This design was run with a modified .lib file in place of the original IHP SG13G2 PDK's. Gate delays, capacitances and power were changed (see the excerpt below), so these are not the results of the original IHP SG13G2. The PDK's .lef, .gds and wire RC files are unchanged.

`config.mk`:
```
export PLATFORM = ihp-sg13g2
export DESIGN_NAME = alu_seq
export DESIGN_NICKNAME = d
export VERILOG_FILES = /design/src/rtl/alu_seq.sv
export SDC_FILE = /design/constraint.sdc
export NUM_CORES = 1
export LEC_CHECK = 0
export ABC_AREA = 1
export BUFFER_PORTS_ARGS = -buffer_cell sg13g2_buf_2
export CAP_MARGIN = 20
export CORE_MARGIN = 22
export CORE_UTILIZATION = 57
export CTS_BUF_LIST = sg13g2_buf_4
export DETAILED_ROUTE_END_ITERATION = 16
export GPL_TIMING_DRIVEN = 0
export LIB_FILES = /design/modified/sg13g2_stdcell_typ_1p20V_25C.lib
export PLACE_DENSITY = 0.8
export SYNTH_ARGS = -nofsm -noshare
export SYNTH_HDL_FRONTEND = slang
export SYNTH_SLANG_ARGS = --single-unit
```
`constraint.sdc`:
```
create_clock -name clk -period 1.3 [get_ports clk]
set_input_delay 0.26 -clock clk [delete_from_list [all_inputs] [get_ports clk]]
set_output_delay 0.26 -clock clk [all_outputs]
set_load 0.02 [all_outputs]
```
`src/rtl/alu_seq.sv`:
```
// alu_seq: single-issue ALU with iterative shift-add multiplier.
// Valid/ready request in, valid/ready registered result and flags out.
module alu_seq #(
  parameter int WIDTH = 8
) (
  input  logic             clk,
  input  logic             rst,
  input  logic             in_valid,
  output logic             in_ready,
  input  logic [WIDTH-1:0] a,
  input  logic [WIDTH-1:0] b,
  input  logic [2:0]       alu_op,
  output logic             out_valid,
  input  logic             out_ready,
  output logic [WIDTH-1:0] result,
  output logic [3:0]       flags
);

  typedef enum logic [1:0] {
    S_IDLE,
    S_MUL,
    S_DONE
  } state_e;

  localparam int W2 = 2 * WIDTH;
  localparam int SW = $clog2(WIDTH);
  localparam int CW = $clog2(WIDTH);

  localparam logic [WIDTH-1:0] WMOD = WIDTH'(WIDTH);
  localparam logic [CW-1:0] CNT_LAST = CW'(WIDTH - 1);

  localparam logic [2:0] OP_ADD = 3'b000;
  localparam logic [2:0] OP_SUB = 3'b001;
  localparam logic [2:0] OP_AND = 3'b010;
  localparam logic [2:0] OP_OR  = 3'b011;
  localparam logic [2:0] OP_XOR = 3'b100;
  localparam logic [2:0] OP_SHL = 3'b101;
  localparam logic [2:0] OP_SHR = 3'b110;
  localparam logic [2:0] OP_MUL = 3'b111;

  state_e           state_q;
  logic             out_valid_q;
  logic [WIDTH-1:0] result_q;
  logic [3:0]       flags_q;
  logic [W2-1:0]    acc_q;
  logic [W2-1:0]    mcand_q;
  logic [WIDTH-1:0] mplier_q;
  logic [CW-1:0]    cnt_q;

  logic             accept;
  logic             op_add;
  logic             op_sub;
  logic             op_and;
  logic             op_or;
  logic             op_xor;
  logic             op_shl;
  logic             op_shr;
  logic             op_mul;

  logic [WIDTH:0]   sum_w;
  logic [WIDTH:0]   diff_w;
  logic [WIDTH:0]   shl_w;
  logic [WIDTH:0]   shr_w;
  logic [WIDTH-1:0] s_full;
  logic [SW-1:0]    sh;

  logic [WIDTH-1:0] alu_res_d;
  logic             alu_c_d;
  logic             alu_v_d;
  logic [W2-1:0]    acc_d;
  logic [WIDTH-1:0] mul_res_d;
  logic             mul_c_d;

  assign in_ready  = (state_q == S_IDLE) && !rst;
  assign accept    = in_valid && in_ready;
  assign out_valid = out_valid_q;
  assign result    = result_q;
  assign flags     = flags_q;

  assign op_add = (alu_op == OP_ADD);
  assign op_sub = (alu_op == OP_SUB);
  assign op_and = (alu_op == OP_AND);
  assign op_or  = (alu_op == OP_OR);
  assign op_xor = (alu_op == OP_XOR);
  assign op_shl = (alu_op == OP_SHL);
  assign op_shr = (alu_op == OP_SHR);
  assign op_mul = (alu_op == OP_MUL);

  // Flag pack: {negative, overflow, carry, zero}.
  function automatic logic [3:0] mk_flags(
    input logic [WIDTH-1:0] r,
    input logic             v,
    input logic             c
  );
    return {r[WIDTH-1], v, c, (r == '0)};
  endfunction

  // Single-cycle datapath for every op except MUL.
  always_comb begin
    alu_res_d = '0;
    alu_c_d   = 1'b0;
    alu_v_d   = 1'b0;
    sum_w     = {1'b0, a} + {1'b0, b};
    diff_w    = {1'b0, a} - {1'b0, b};
    s_full    = b % WMOD;
    sh        = s_full[SW-1:0];
    shl_w     = {1'b0, a} << sh;
    shr_w     = {a, 1'b0} >> sh;
    unique case (1'b1)
      op_add: begin
        alu_res_d = sum_w[WIDTH-1:0];
        alu_c_d   = sum_w[WIDTH];
        alu_v_d   = (a[WIDTH-1] == b[WIDTH-1]) &&
                    (sum_w[WIDTH-1] != a[WIDTH-1]);
      end
      op_sub: begin
        alu_res_d = diff_w[WIDTH-1:0];
        alu_c_d   = diff_w[WIDTH];
        alu_v_d   = (a[WIDTH-1] != b[WIDTH-1]) &&
                    (diff_w[WIDTH-1] != a[WIDTH-1]);
      end
      op_and: alu_res_d = a & b;
      op_or:  alu_res_d = a | b;
      op_xor: alu_res_d = a ^ b;
      op_shl: begin
        alu_res_d = shl_w[WIDTH-1:0];
        alu_c_d   = shl_w[WIDTH];
      end
      op_shr: begin
        alu_res_d = shr_w[WIDTH:1];
        alu_c_d   = shr_w[0];
      end
      op_mul: alu_res_d = '0;
      default: alu_res_d = '0;
    endcase
  end

  // One shift-add step: consume the multiplier LSB.
  always_comb begin
    acc_d     = acc_q + (mplier_q[0] ? mcand_q : '0);
    mul_res_d = acc_d[WIDTH-1:0];
    mul_c_d   = |acc_d[W2-1:WIDTH];
  end

  // Control FSM with registered result, flags and out_valid.
  always_ff @(posedge clk) begin
    if (rst) begin
      state_q     <= S_IDLE;
      out_valid_q <= 1'b0;
      result_q    <= '0;
      flags_q     <= '0;
      acc_q       <= '0;
      mcand_q     <= '0;
      mplier_q    <= '0;
      cnt_q       <= '0;
    end else begin
      unique case (state_q)
        S_IDLE: begin
          if (accept) begin
            if (op_mul) begin
              state_q  <= S_MUL;
              acc_q    <= '0;
              mcand_q  <= {{WIDTH{1'b0}}, a};
              mplier_q <= b;
              cnt_q    <= '0;
            end else begin
              state_q     <= S_DONE;
              result_q    <= alu_res_d;
              flags_q     <= mk_flags(alu_res_d, alu_v_d, alu_c_d);
              out_valid_q <= 1'b1;
            end
          end
        end
        S_MUL: begin
          acc_q    <= acc_d;
          mcand_q  <= mcand_q << 1;
          mplier_q <= mplier_q >> 1;
          cnt_q    <= cnt_q + CW'(1);
          if (cnt_q == CNT_LAST) begin
            state_q     <= S_DONE;
            result_q    <= mul_res_d;
            flags_q     <= mk_flags(mul_res_d, 1'b0, mul_c_d);
            out_valid_q <= 1'b1;
          end
        end
        S_DONE: begin
          if (out_ready) begin
            state_q     <= S_IDLE;
            out_valid_q <= 1'b0;
          end
        end
        default: begin
          state_q     <= S_IDLE;
          out_valid_q <= 1'b0;
        end
      endcase
    end
  end

endmodule

```
`ihp-sg13g2_excerpts/config.mk`:
```
# Excerpt of ihp-sg13g2/config.mk
# A value set with ?= is a default, which the design's own settings replace.
export DONT_USE_CELLS += \
sg13g2_lgcp_1 \
sg13g2_sighold \
sg13g2_slgcp_1 \
sg13g2_dfrbp_2
export IO_PLACER_V ?= Metal2
export IO_PLACER_H ?= Metal3
export MIN_ROUTING_LAYER    ?= Metal2
export MAX_ROUTING_LAYER    ?= Metal5
```
`ihp-sg13g2_excerpts/tech.lef`:
```
# Excerpt of ihp-sg13g2/lef/sg13g2_tech.lef
LAYER Metal2
  TYPE ROUTING ;
  DIRECTION VERTICAL ;
  PITCH 0.48 ;
  WIDTH 0.20 ;
END Metal2
LAYER Metal3
  TYPE ROUTING ;
  DIRECTION HORIZONTAL ;
  PITCH 0.42 ;
  WIDTH 0.20 ;
END Metal3
LAYER Metal4
  TYPE ROUTING ;
  DIRECTION VERTICAL ;
  PITCH 0.48 ;
  WIDTH 0.20 ;
END Metal4
LAYER Metal5
  TYPE ROUTING ;
  DIRECTION HORIZONTAL ;
  PITCH 0.42 ;
  WIDTH 0.20 ;
END Metal5
# Excerpt of ihp-sg13g2/lef/sg13g2_stdcell.lef
SITE CoreSite
  CLASS CORE ;
  SIZE 0.48 BY 3.78 ;
END CoreSite
```
`ihp-sg13g2_excerpts/setRC.tcl`:
```
# Excerpt of ihp-sg13g2/setRC.tcl
# kohm/um and pF/um, for estimates until the routed wires are extracted.
set_layer_rc -layer Metal2 -resistance 2.53519E-03 -capacitance 1.69121E-04
set_layer_rc -layer Metal3 -resistance 1.54329E-03 -capacitance 1.82832E-04
set_layer_rc -layer Metal4 -resistance 6.31424E-04 -capacitance 1.66454E-04
set_layer_rc -layer Metal5 -resistance 6.84051E-04 -capacitance 8.57431E-05
set_wire_rc -signal -resistance 2.07259E-03 -capacitance 1.73072E-04
set_wire_rc -clock -resistance 2.48603E-03 -capacitance 1.44812E-04
```
`ihp-sg13g2_excerpts/modified/cells.lib`:
```
/* Modified .lib (not the original IHP SG13G2 values) */
/* Excerpt of the modified library that the flow read. It holds, for a selection of cell families,
   the type with the most total area after synthesis (run 1). It also covers part of the worst setup
   path after layout (run 1). Some of that path's arcs have their delay table, with only the index
   points near the path's slews and loads. Further tables are examples, with their first few index
   points only. Other cells, attributes and tables are omitted. */
/* /design/modified/sg13g2_stdcell_typ_1p20V_25C.lib (modified) */
library (sg13g2_stdcell_typ_1p20V_25C) {
  delay_model : table_lookup;
  capacitive_load_unit (1,pf);
  leakage_power_unit : "1pW";
  time_unit : "1ns";
  voltage_unit : "1V";
  nom_voltage : 1.2;
  power_lut_template (POWER_7x7ds1) {
    variable_1 : input_transition_time;
    variable_2 : total_output_net_capacitance;
  }
  lu_table_template (TIMING_DELAY_7x7ds1) {
    variable_1 : input_net_transition;
    variable_2 : total_output_net_capacitance;
  }
  power_lut_template (passive_POWER_7x1ds1) {
    variable_1 : input_transition_time;
  }
  cell (sg13g2_a21oi_1) {
    area : 9.072;
    cell_leakage_power : 128.214;
    pin (Y) {
      direction : "output";
      function : "!((A1*A2)+B1)";
      timing () {
        related_pin : "A1";
        timing_sense : negative_unate;
        timing_type : combinational;
        cell_fall (TIMING_DELAY_7x7ds1) {
          index_1 ("0.0186, 0.0966, 0.174");
          index_2 ("0.001, 0.0234");
          values ( \
            "0.021718, 0.0738524", \
            "0.0377479, 0.0969579", \
            "0.0477765, 0.11728" \
          );
        }
      }
      internal_power () {
        related_pin : "B1";
        rise_power (POWER_7x7ds1) {
          index_1 ("0.0186, 0.0966, 0.174");
          index_2 ("0.001, 0.0234, 0.039");
          values ( \
            "0.0035056, 0.00420504, 0.00414052", \
            "0.00341268, 0.00381602, 0.0038911", \
            "0.00365341, 0.00369635, 0.00378937" \
          );
        }
      }
    }
    pin (A1) {
      direction : "input";
      capacitance : 0.00358656;
    }
    pin (A2) {
      direction : "input";
      capacitance : 0.00362889;
    }
    pin (B1) {
      direction : "input";
      capacitance : 0.00342517;
    }
  }
  cell (sg13g2_and3_1) {
    area : 12.7008;
    cell_leakage_power : 115.863;
    pin (X) {
      direction : "output";
      function : "(A*B*C)";
      timing () {
        related_pin : "A";
        timing_sense : positive_unate;
        timing_type : combinational;
        cell_rise (TIMING_DELAY_7x7ds1) {
          index_1 ("0.0186, 0.0966");
          index_2 ("0.001, 0.0234, 0.039");
          values ( \
            "0.0557382, 0.102615, 0.129872", \
            "0.075454, 0.122647, 0.150083" \
          );
        }
      }
    }
    pin (A) {
      direction : "input";
      capacitance : 0.00281465;
    }
    pin (B) {
      direction : "input";
      capacitance : 0.002791;
    }
    pin (C) {
      direction : "input";
      capacitance : 0.00279995;
    }
  }
  cell (sg13g2_buf_1) {
    area : 7.2576;
    cell_leakage_power : 112.523;
    pin (X) {
      direction : "output";
      function : "A";
      timing () {
        related_pin : "A";
        timing_sense : positive_unate;
        timing_type : combinational;
        cell_rise (TIMING_DELAY_7x7ds1) {
          index_1 ("0.0186, 0.0966, 0.174");
          index_2 ("0.001, 0.0234, 0.039, 0.0648");
          values ( \
            "0.0308146, 0.0714953, 0.0985124, 0.143108", \
            "0.0514441, 0.0925214, 0.119582, 0.164108", \
            "0.0643486, 0.105883, 0.132893, 0.177493" \
          );
        }
        cell_fall (TIMING_DELAY_7x7ds1) {
          index_1 ("0.0186, 0.0966");
          index_2 ("0.001, 0.0234, 0.039, 0.0648, 0.108");
          values ( \
            "0.0326729, 0.0668924, 0.0885199, 0.124104, 0.183611", \
            "0.0529984, 0.0881243, 0.109793, 0.145405, 0.204919" \
          );
        }
      }
    }
    pin (A) {
      direction : "input";
      capacitance : 0.00215022;
    }
  }
  cell (sg13g2_dfrbpq_1) {
    area : 48.9888;
    cell_leakage_power : 638.145;
    pin (Q) {
      direction : "output";
      function : "IQ";
      timing () {
        related_pin : "CLK";
        timing_sense : non_unate;
        timing_type : rising_edge;
        cell_rise (TIMING_DELAY_7x7ds1) {
          index_1 ("0.0186, 0.0966");
          index_2 ("0.001, 0.0234");
          values ( \
            "0.104729, 0.148443", \
            "0.129902, 0.174" \
          );
        }
      }
    }
    pin (CLK) {
      direction : "input";
      capacitance : 0.00382216;
      internal_power () {
        rise_power (passive_POWER_7x1ds1) {
          index_1 ("0.0186, 0.0966, 0.174");
          values ( \
            "0.0156865, 0.0151379, 0.0151754" \
          );
        }
      }
    }
    pin (D) {
      direction : "input";
      capacitance : 0.00195908;
    }
    pin (RESET_B) {
      direction : "input";
      capacitance : 0.00701959;
    }
    ff (IQ,IQN) {
      clear : "RESET_B'";
      clocked_on : "CLK";
      next_state : "D";
    }
  }
  cell (sg13g2_inv_1) {
    area : 5.4432;
    cell_leakage_power : 95.7649;
    pin (Y) {
      direction : "output";
      function : "!(A)";
      timing () {
        related_pin : "A";
        timing_sense : negative_unate;
        timing_type : combinational;
        cell_rise (TIMING_DELAY_7x7ds1) {
          index_1 ("0.0186, 0.0966, 0.174");
          index_2 ("0.001, 0.0234, 0.039");
          values ( \
            "0.0117219, 0.0483912, 0.0730381", \
            "0.022705, 0.072606, 0.0982349", \
            "0.0281918, 0.0917871, 0.120405" \
          );
        }
      }
    }
    pin (A) {
      direction : "input";
      capacitance : 0.0030395;
    }
  }
  cell (sg13g2_mux2_1) {
    area : 18.144;
    cell_leakage_power : 315.314;
    pin (X) {
      direction : "output";
      function : "(!S*A0)+(S*A1)";
      timing () {
        related_pin : "A0";
        timing_sense : positive_unate;
        timing_type : combinational;
        cell_rise (TIMING_DELAY_7x7ds1) {
          index_1 ("0.0186, 0.0966");
          index_2 ("0.001, 0.0234");
          values ( \
            "0.0730967, 0.138437", \
            "0.105955, 0.171603" \
          );
        }
      }
    }
    pin (A0) {
      direction : "input";
      capacitance : 0.00300299;
    }
    pin (A1) {
      direction : "input";
      capacitance : 0.00311538;
    }
    pin (S) {
      direction : "input";
      capacitance : 0.00545433;
    }
  }
  cell (sg13g2_nand2_1) {
    area : 7.2576;
    cell_leakage_power : 72.3086;
    pin (Y) {
      direction : "output";
      function : "!(A*B)";
      timing () {
        related_pin : "A";
        timing_sense : negative_unate;
        timing_type : combinational;
        cell_rise (TIMING_DELAY_7x7ds1) {
          index_1 ("0.0186, 0.0966, 0.174");
          index_2 ("0.001, 0.0234, 0.039");
          values ( \
            "0.0136308, 0.0521162, 0.0780576", \
            "0.0262234, 0.0777078, 0.104575", \
            "0.0325076, 0.0979848, 0.12806" \
          );
        }
      }
    }
    pin (A) {
      direction : "input";
      capacitance : 0.00360741;
    }
    pin (B) {
      direction : "input";
      capacitance : 0.00372265;
    }
  }
  cell (sg13g2_nand3_1) {
    area : 9.072;
    pin (Y) {
      direction : "output";
      function : "!(A*B*C)";
      timing () {
        related_pin : "C";
        timing_sense : negative_unate;
        timing_type : combinational;
        cell_fall (TIMING_DELAY_7x7ds1) {
          index_1 ("0.0186, 0.0966");
          index_2 ("0.001, 0.0234");
          values ( \
            "0.0342907, 0.115508", \
            "0.0497357, 0.134258" \
          );
        }
      }
    }
    pin (A) {
      direction : "input";
      capacitance : 0.00359971;
    }
    pin (B) {
      direction : "input";
      capacitance : 0.00376186;
    }
    pin (C) {
      direction : "input";
      capacitance : 0.00372396;
    }
  }
  cell (sg13g2_nor2_1) {
    area : 7.2576;
    cell_leakage_power : 101.996;
    pin (Y) {
      direction : "output";
      function : "!(A+B)";
      internal_power () {
        related_pin : "B";
        rise_power (POWER_7x7ds1) {
          index_1 ("0.0186, 0.0966, 0.174");
          index_2 ("0.001, 0.0234");
          values ( \
            "0.00279114, 0.00331319", \
            "0.0026869, 0.0029967", \
            "0.00287945, 0.00296906" \
          );
        }
      }
    }
    pin (A) {
      direction : "input";
      capacitance : 0.00325353;
    }
    pin (B) {
      direction : "input";
      capacitance : 0.00312339;
    }
  }
  cell (sg13g2_nor2b_1) {
    area : 9.072;
    pin (Y) {
      direction : "output";
      function : "!(A+!B_N)";
      timing () {
        related_pin : "A";
        timing_sense : negative_unate;
        timing_type : combinational;
        cell_rise (TIMING_DELAY_7x7ds1) {
          index_1 ("0.0966, 0.174");
          index_2 ("0.001, 0.0234, 0.039");
          values ( \
            "0.0343699, 0.119982, 0.173249", \
            "0.0416636, 0.139713, 0.19382" \
          );
        }
      }
    }
    pin (A) {
      direction : "input";
      capacitance : 0.00312812;
    }
    pin (B_N) {
      direction : "input";
      capacitance : 0.00242455;
    }
  }
  cell (sg13g2_o21ai_1) {
    area : 9.072;
    cell_leakage_power : 173.497;
    pin (Y) {
      direction : "output";
      function : "!((A1+A2)*B1)";
      timing () {
        related_pin : "A1";
        timing_sense : negative_unate;
        timing_type : combinational;
        cell_rise (TIMING_DELAY_7x7ds1) {
          index_1 ("0.0186, 0.0966, 0.174");
          index_2 ("0.001, 0.0234, 0.039");
          values ( \
            "0.0641678, 0.214682, 0.317745", \
            "0.0915344, 0.245791, 0.349125", \
            "0.109329, 0.272414, 0.376127" \
          );
        }
      }
    }
    pin (A1) {
      direction : "input";
      capacitance : 0.00411329;
    }
    pin (A2) {
      direction : "input";
      capacitance : 0.00407553;
    }
    pin (B1) {
      direction : "input";
      capacitance : 0.00391575;
    }
  }
  cell (sg13g2_tiehi) {
    area : 7.2576;
    cell_leakage_power : 62.1307;
    pin (L_HI) {
      direction : "output";
      function : "1";
    }
  }
  cell (sg13g2_xnor2_1) {
    area : 14.5152;
    cell_leakage_power : 296.046;
    pin (Y) {
      direction : "output";
      function : "!(A^B)";
      timing () {
        related_pin : "A";
        timing_sense : non_unate;
        timing_type : combinational;
        cell_rise (TIMING_DELAY_7x7ds1) {
          index_1 ("0.0186, 0.0966, 0.174");
          index_2 ("0.001, 0.0234");
          values ( \
            "0.0440608, 0.150996", \
            "0.0663696, 0.177052", \
            "0.0802282, 0.199557" \
          );
        }
      }
    }
    pin (A) {
      direction : "input";
      capacitance : 0.00702724;
    }
    pin (B) {
      direction : "input";
      capacitance : 0.00636039;
    }
  }
}
```
(results with the modified .lib)
### Cells and area after synthesis (run 1), for the excerpt's cell types

Instances and area:

| library cell | number | total area (µm²) |
|---|---|---|
| dfrbpq_1 | 57 | 2792.4 |
| a21oi_1 | 105 | 952.6 |
| nor2_1 | 111 | 805.6 |
| nand2_1 | 89 | 645.9 |
| inv_1 | 88 | 479.0 |
| o21ai_1 | 46 | 417.3 |
| nand3_1 | 33 | 299.4 |
| buf_1 | 36 | 261.3 |
| xnor2_1 | 12 | 174.2 |
| nor2b_1 | 15 | 136.1 |
| and3_1 | 3 | 38.1 |
| mux2_1 | 1 | 18.1 |
| tiehi | 1 | 7.3 |
| types not in the excerpt (19) | 107 | 1243.9 |
| total | 704 | 8271.1 |

### Worst setup path after layout (run 1), arc by arc

Loads are pin plus wire capacitance. Wire resistance can move a delay away from a plain table lookup.

| start of the path | value |
|---|---|
| path kind | input to register |
| input arrival | 0.2600 ns |

Arcs:

| library cell | timing arc | edges | input wire delay (ns) | slew at the input (ns) | load (pF) | arc delay (ns) | arrival at the output (ns) |
|---|---|---|---|---|---|---|---|
| buf_1 | A -> X | fall -> fall | 0.0000 | 0.0001 | 0.0214 | 0.0585 | 0.3185 |
| buf_1 | A -> X | fall -> fall | 0.0001 | 0.0459 | 0.0505 | 0.1110 | 0.4296 |
| nor2b_1 | A -> Y | fall -> rise | 0.0006 | 0.0996 | 0.0104 | 0.0706 | 0.5008 |
| nand3_1 | C -> Y | rise -> fall | 0.0001 | 0.0653 | 0.0061 | 0.0626 | 0.5634 |
| buf_1 | A -> X | fall -> fall | 0.0001 | 0.0514 | 0.0344 | 0.0906 | 0.6540 |
| nand2_1 | A -> Y | fall -> rise | 0.0008 | 0.0694 | 0.0133 | 0.0475 | 0.7023 |
| buf_1 | A -> X | rise -> rise | 0.0002 | 0.0426 | 0.0174 | 0.0669 | 0.7693 |
| buf_1 | A -> X | rise -> rise | 0.0002 | 0.0488 | 0.0453 | 0.1172 | 0.8867 |
| buf_1 | A -> X | rise -> rise | 0.0003 | 0.1174 | 0.0154 | 0.0814 | 0.9684 |
| buf_1 | A -> X | rise -> rise | 0.0002 | 0.0449 | 0.0412 | 0.1092 | 1.0778 |
| buf_1 | A -> X | rise -> rise | 0.0002 | 0.1072 | 0.0179 | 0.0842 | 1.1622 |
| buf_1 | A -> X | rise -> rise | 0.0001 | 0.0507 | 0.0400 | 0.1085 | 1.2708 |
| a21oi_1 | A1 -> Y | rise -> fall | 0.0009 | 0.1042 | 0.0060 | 0.0521 | 1.3237 |

| end of the path | value |
|---|---|
| data arrival time | 1.3238 ns |
| data required time | 1.3799 ns |
| slack | 0.0560 ns |

(results with the modified .lib)
==> results.yml, run 1 <==
run_status:
  status: "finished with violations"
  violations: "max-fanout violations"
power:
  cellLeakagePower_nw: 348
  clkPwrFrac_pct: 17.7
  peakVddDrop_mv: 14.9
  power.density_nw_per_um2: 840
  internal_power_w: 0.00579
  seqPwrFrac_pct: 52.0
  swShare_pct: 28.2
  power_frac_comb_pct: 30.3
  p_sw_w: 0.00227
place:
  gp_congestion: 0.509
  io_buffers: 23
  place_area_um2: 9080
  dp_hpwl_um: 15800
clocking:
  clock_latency_ps: 160
  clk_pin_slew_worst_paths_ps: 30
  cts.path.max_buffers: 2
  clkSinkCount: 57
  h-tree-depth: 4
  ctsHoldBuffers: 0
  cts_tree: "built"
  numCtsBuffers: 17
  cts_root_buf: "buf_4"
layout:
  design_area_um2: 9600
  final_cell_mix: "nor2_1, a21oi_1, inv_1"
  final_nets: 865
  layout-drive-gt1-share_pct: 11.9
  diodes: 0
  syn_to_final_growth_pct: 16.1
  layout_commonest_cell: "nor2_1"
worst_setup_path:
  required_ps: 1380
  crit_path_end_kind: "flip-flop"
  path_max_fanout: 8
  cp-start-kind: "input pin"
  rr_worst_depth: 24
  worst-endpoint-arrival_ps: 1320
  critical_path_class: "input pin to flip-flop"
route:
  drc_errors: 0
  drt-wirelength-per-cell_um: 23.7
  first_iter_violations: 394
  firstDrtPassIters: 4
  wl_metal2_um: 9520
  vias_per_cell: 6.04
  dr_wl_metal4_um: 1400
  metal3_length_um: 9120
  wirelength_um: 20100
  route.antenna.remaining_nets: 0
  num_vias: 5115
sta:
  skew_ps: 5.40
  slew_viol_final: 0
  fin_crit_sh_pct: 95.7
  setup-violations-final: 0
  finalHoldViolations: 0
  period_minus_slack_ps: 1240
  tightest_slew_ps: 382
  relSlewSlack_pct: 84.8
  drv_fanout: 1
  max_freq_mhz: 804
  timing.hold.ws_ps: 192
yosys:
  avgSynthCellArea_um2: 11.7
  ys_types: 32
  synth-seq-cells: 57
  netlist_instances: 704
  yosysWarnings: 1
  ys_seq_area_share_pct: 33.8
  syn_area_um2: 8270
floorplan:
  nWellTaps: 0
  die_w_um: 164
  start_util_pct: 58.8
  die_area_um2: 27000
  die_h_um: 164
  core_area_um2: 14100
  ios: 37
  std_cell_rows: 31
global_route:
  grt_pass1_wl_um: 31500
  grt_max_degree: 17
  grt_pass1_vias: 4998
  grt_overflow: 0
  track_usage_pct: 10.3
  antenna_found_initial: 0
flow_run:
  max-cap-violations: 0
min_path:
  hold_path_class: "flip-flop to flip-flop"
  holdPathStages: 2
==> synth_stat cells <==
cell type / number / area share (%)
a21o_1: 4 / 0.61
nand3b_1: 5 / 0.77
buf_1: 36 / 3.2
nor2b_1: 15 / 1.6
mux2_1: 1 / 0.22
a21oi_1: 105 / 12
inv_1: 88 / 5.8
nand2_2: 5 / 0.66
nor2_2: 6 / 0.79
buf_4: 4 / 0.70
and3_1: 3 / 0.46
nand2b_1: 8 / 0.88
tiehi: 1 / 0.088
nor2_1: 111 / 9.7
o21ai_1: 46 / 5.0
xnor2_1: 12 / 2.1
nand2_1: 89 / 7.8
nor3_2: 1 / 0.20
xor2_1: 3 / 0.53
inv_8: 1 / 0.22
nor4_1: 4 / 0.53
nor3_1: 21 / 2.3
dfrbpq_1: 57 / 34
buf_16: 1 / 0.55
inv_2: 2 / 0.18
nand4_1: 3 / 0.39
nand3_1: 33 / 3.6
nor2b_2: 7 / 1.1
and2_1: 1 / 0.11
a221oi_1: 6 / 1.1
a22oi_1: 20 / 2.6
a21oi_2: 5 / 0.88
==> per-stage QoR <==
stage          setup slack, ps  util (%)  std cells  TNS, ps  power, W
4_1_cts                  -17.6      67.5        838    -17.6   0.00800
3_5_place_dp              -175      64.6        810    -1260   0.00655
2_1_floorplan             87.5         -        760        0   0.00574
6_report                  56.1      68.3        847        0   0.00806
3_3_place_gp              -130      63.2        783     -192   0.00631
5_1_grt                  -1.41      68.3        847    -1.41   0.00836
==> routing by layer <==
layer | track usage (%) | vias up | part of all wire, %
Metal1 | - | 2585 | -
Metal2 | 24.7 | 2285 | 47
Metal3 | 16.5 | 240 | 45
Metal4 | 0.945 | 5 | 7.0
Metal5 | 0 | - | 0.13
==> final cells by class <==
class | instances | area [µm²]
flip-flops and latches | 57 | 2790
tie cells | 57 | 414
multi-input cells | 514 | 4660
clock buffers | 24 | 348
fillers | 764 | 4460
repair buffers | 64 | 548
inverters | 91 | 515
plain buffers | 40 | 319
==> worst max-delay path: stages <==
cell,delay (ps)
buf_1,60
buf_1,110
nor2b_1,70
nand3_1,60
buf_1,90
nand2_1,50
buf_1,70
buf_1,120
buf_1,80
buf_1,110
buf_1,80
buf_1,110
a21oi_1,50
==> final timing paths <==
check / from / to / slack [ps]
worst max-delay path: rst / mplier_q[5] / 60
worst min-delay path: acc_q[1] / acc_q[1] / 190
worst max register to register: mplier_q[0] / flags[1] / 70
worst min register to register: acc_q[1] / acc_q[1] / 190
==> cell families after synthesis <==
logic type,after synthesis,synth area share [%]
AO/OA/AOI/OAI,186,21.7
XOR/XNOR,15,2.63
buffers and inverters,132,10.6
flip-flops,57,33.8
multiplexers,1,0.219
other,1,0.0877
AND/OR/NAND/NOR,312,31.0
==> what timing repair did <==
action | in CTS | in global routing
resized for setup | 7 | 19
pin swaps | 2 | 10
endpoints found under the setup margin | 11 | 10
setup buffers | 4 | 10
==> sequential cells by signal, indices dropped and copies added, names as in the netlist <==
| signal | flops |
|---|---|
| mcand_q | 16 |
| cnt_q | 3 |
| flags | 3 |
| result | 8 |
| out_valid | 1 |
| acc_q | 16 |
| state_q | 2 |
| mplier_q | 8 |
==> power by group through the flow <==
stage	combinational [W]	sequential [W]	clock [W]
after global routing	0.00263	0.00422	0.00151
after CTS	0.00237	0.00419	0.00144
after floorplan	0.00153	0.00422	0
after detailed placement	0.00234	0.00421	0
after global placement	0.00211	0.00420	0
final	0.00244	0.00419	0.00143
Power figures use the tool's default switching activity.
==> run 2: changes to the inputs <==
--- a/config.mk
+++ b/config.mk
@@ -7,14 +7,13 @@
 export LEC_CHECK = 0
 export ABC_AREA = 1
 export BUFFER_PORTS_ARGS = -buffer_cell sg13g2_buf_2
-export CAP_MARGIN = 20
 export CORE_MARGIN = 22
 export CORE_UTILIZATION = 57
 export CTS_BUF_LIST = sg13g2_buf_4
 export DETAILED_ROUTE_END_ITERATION = 16
 export GPL_TIMING_DRIVEN = 0
 export LIB_FILES = /design/modified/sg13g2_stdcell_typ_1p20V_25C.lib
-export PLACE_DENSITY = 0.8
+export PLACE_DENSITY = 0.79
 export SYNTH_ARGS = -nofsm -noshare
 export SYNTH_HDL_FRONTEND = slang
 export SYNTH_SLANG_ARGS = --single-unit
(results with the modified .lib)
==> run 2 against run 1 <==
The run still ends with max-fanout violations unresolved. Combinational power barely moved. Fmax fell by 0.29%. Global-route usage fell by 0.29 points. Largest power group unchanged.
==> results.yml, run 2 (synthesized netlist as in run 1, its figures left out) <==
worst_setup_path:
  path_max_fanout: 5
  critical_path_class: "input pin to flip-flop"
  cp-start-kind: "input pin"
  crit_path_end_kind: "flip-flop"
  worst-endpoint-arrival_ps: 1330
  required_ps: 1380
layout:
  final_cell_mix: "nor2_1, a21oi_1, inv_1"
  layout-drive-gt1-share_pct: 11.8
  syn_to_final_growth_pct: 15.5
  layout_commonest_cell: "nor2_1"
  final_nets: 859
  diodes: 0
  nFillCells: 759
  fin_util_pct: 67.9
  reg_top3: "acc_q (16), mcand_q (16)"
min_path:
  hold_path_class: "flip-flop to flip-flop"
sta:
  period_minus_slack_ps: 1250
  skew_ps: 4.56
  tightest_slew_ps: 361
  fin_crit_sh_pct: 96.0
  finalHoldViolations: 0
  fin_tns_setup_ps: 0
  rsz0062_at_grt: "yes"
  drv_fanout: 1
  setup-violations-final: 0
  max_freq_mhz: 802
  slew_viol_final: 0
  relSlewSlack_pct: 85.6
route:
  wirelength_um: 19500
  vias_per_cell: 6.09
  num_vias: 5122
  drc_errors: 0
  drt-wirelength-per-cell_um: 23.2
  first_iter_violations: 367
  firstDrtPassIters: 5
  route.antenna.remaining_nets: 0
floorplan:
  ios: 37
  die_w_um: 164
  nWellTaps: 0
  die_area_um2: 27000
  start_util_pct: 58.8
  std_cell_rows: 31
  die_h_um: 164
  core_area_um2: 14100
clocking:
  h-tree-depth: 4
  numCtsBuffers: 17
  clock_latency_ps: 160
  clkSinkCount: 57
  clk_pin_slew_worst_paths_ps: 30
  cts_tree: "built"
  cts_root_buf: "buf_4"
  cts.path.max_buffers: 2
power:
  power.density_nw_per_um2: 840
  peakVddDrop_mv: 15.5
  cellLeakagePower_nw: 351
place:
  dp_hpwl_um: 15800
  gp_congestion: 0.517
  io_buffers: 23
flow_run:
  max-cap-violations: 0
global_route:
  grt_overflow: 0
  antenna_found_initial: 0
  track_usage_pct: 9.99
  grt_pass1_vias: 4917
  grt_pass1_wl_um: 30700
  grt_max_degree: 17
run_status:
  status: "finished with violations"
  violations: "max-fanout violations"
[run 2: cell types whose count changed in the layout (fill, tap and decap cells not counted), sizes merged]
| cell | delta |
|---|---|
| buf | -6 |
[run 2: per-stage QoR]
| step | cell area, µm² | hold slack (ps) | total power [W] | setup WS [ps] | std cells |
|---|---|---|---|---|---|
| after floorplan | 8680 | 169 | 0.00574 | 87.5 | 760 |
| after global placement | 8890 | 183 | 0.00632 | -103 | 783 |
| after detailed placement | 9080 | 184 | 0.00654 | -181 | 810 |
| after CTS | 9460 | 190 | 0.00797 | 7.28 | 835 |
| after global routing | 9550 | 197 | 0.00834 | -22.7 | 841 |
| final | 9550 | 189 | 0.00802 | 52.4 | 841 |
[run 2: path summary, 6_finish.rpt]
check / start / endpoint / slack [ps] / cells after the start
max: a[0] / flags[0] / 50 / 20
min reg2reg: result[2] / result[2] / 190 / 2
max reg2reg: mplier_q[0] / flags[1] / 80 / 22
min: result[2] / result[2] / 190 / 2
[run 2: worst max-delay path: stages]
cell      delay [ps]
buf_2             60
inv_1             40
nand2_2           40
nor2b_2           60
a21oi_2           40
nor2_1            30
a21oi_1           60
nor2_1            40
a21oi_1           50
nor2_1            30
a21oi_1           50
nor2_1            30
a21oi_1           70
nor2_1            50
a21oi_2           50
xnor2_1           80
o21ai_1           90
nor3_1            70
nand3b_1          80
a21oi_1           50
[run 2: report_power, final]
| part | internal [W] | switching (W) | total, W |
|---|---|---|---|
| combinational | 0.000879 | 0.00154 | 0.00242 |
| clock | 0.000881 | 0.000531 | 0.00141 |
| sequential | 0.00403 | 0.000167 | 0.00419 |
| total | 0.00579 | 0.00224 | 0.00802 |
[run 2: cell type report]
type                            instances  area (µm²)  area share, %
Timing Repair Buffer                   58         506           5.30
Tie cell                               57         414           4.33
Buffer                                 40         319           3.34
Clock buffer                           24         348           3.65
Multi-Input combinational cell        514        4660           48.7
Inverter                               91         513           5.38
Sequential cell                        57        2790           29.3
[run 2: routing by layer]
metal   routed length, µm  GRT usage [%]  part of all wire (%)
Metal5                 23              0                  0.12
Metal4               1370          0.275                   7.0
Metal3               8960           16.3                    46
Metal2               9150           24.4                    47
[run 2: timing repair]
action                                  CTS  global route
hold buffers                              0             0
endpoints found under the setup margin    9            18
pin swaps                                 1             9
setup buffers                             1             7
resized for setup                         7            17
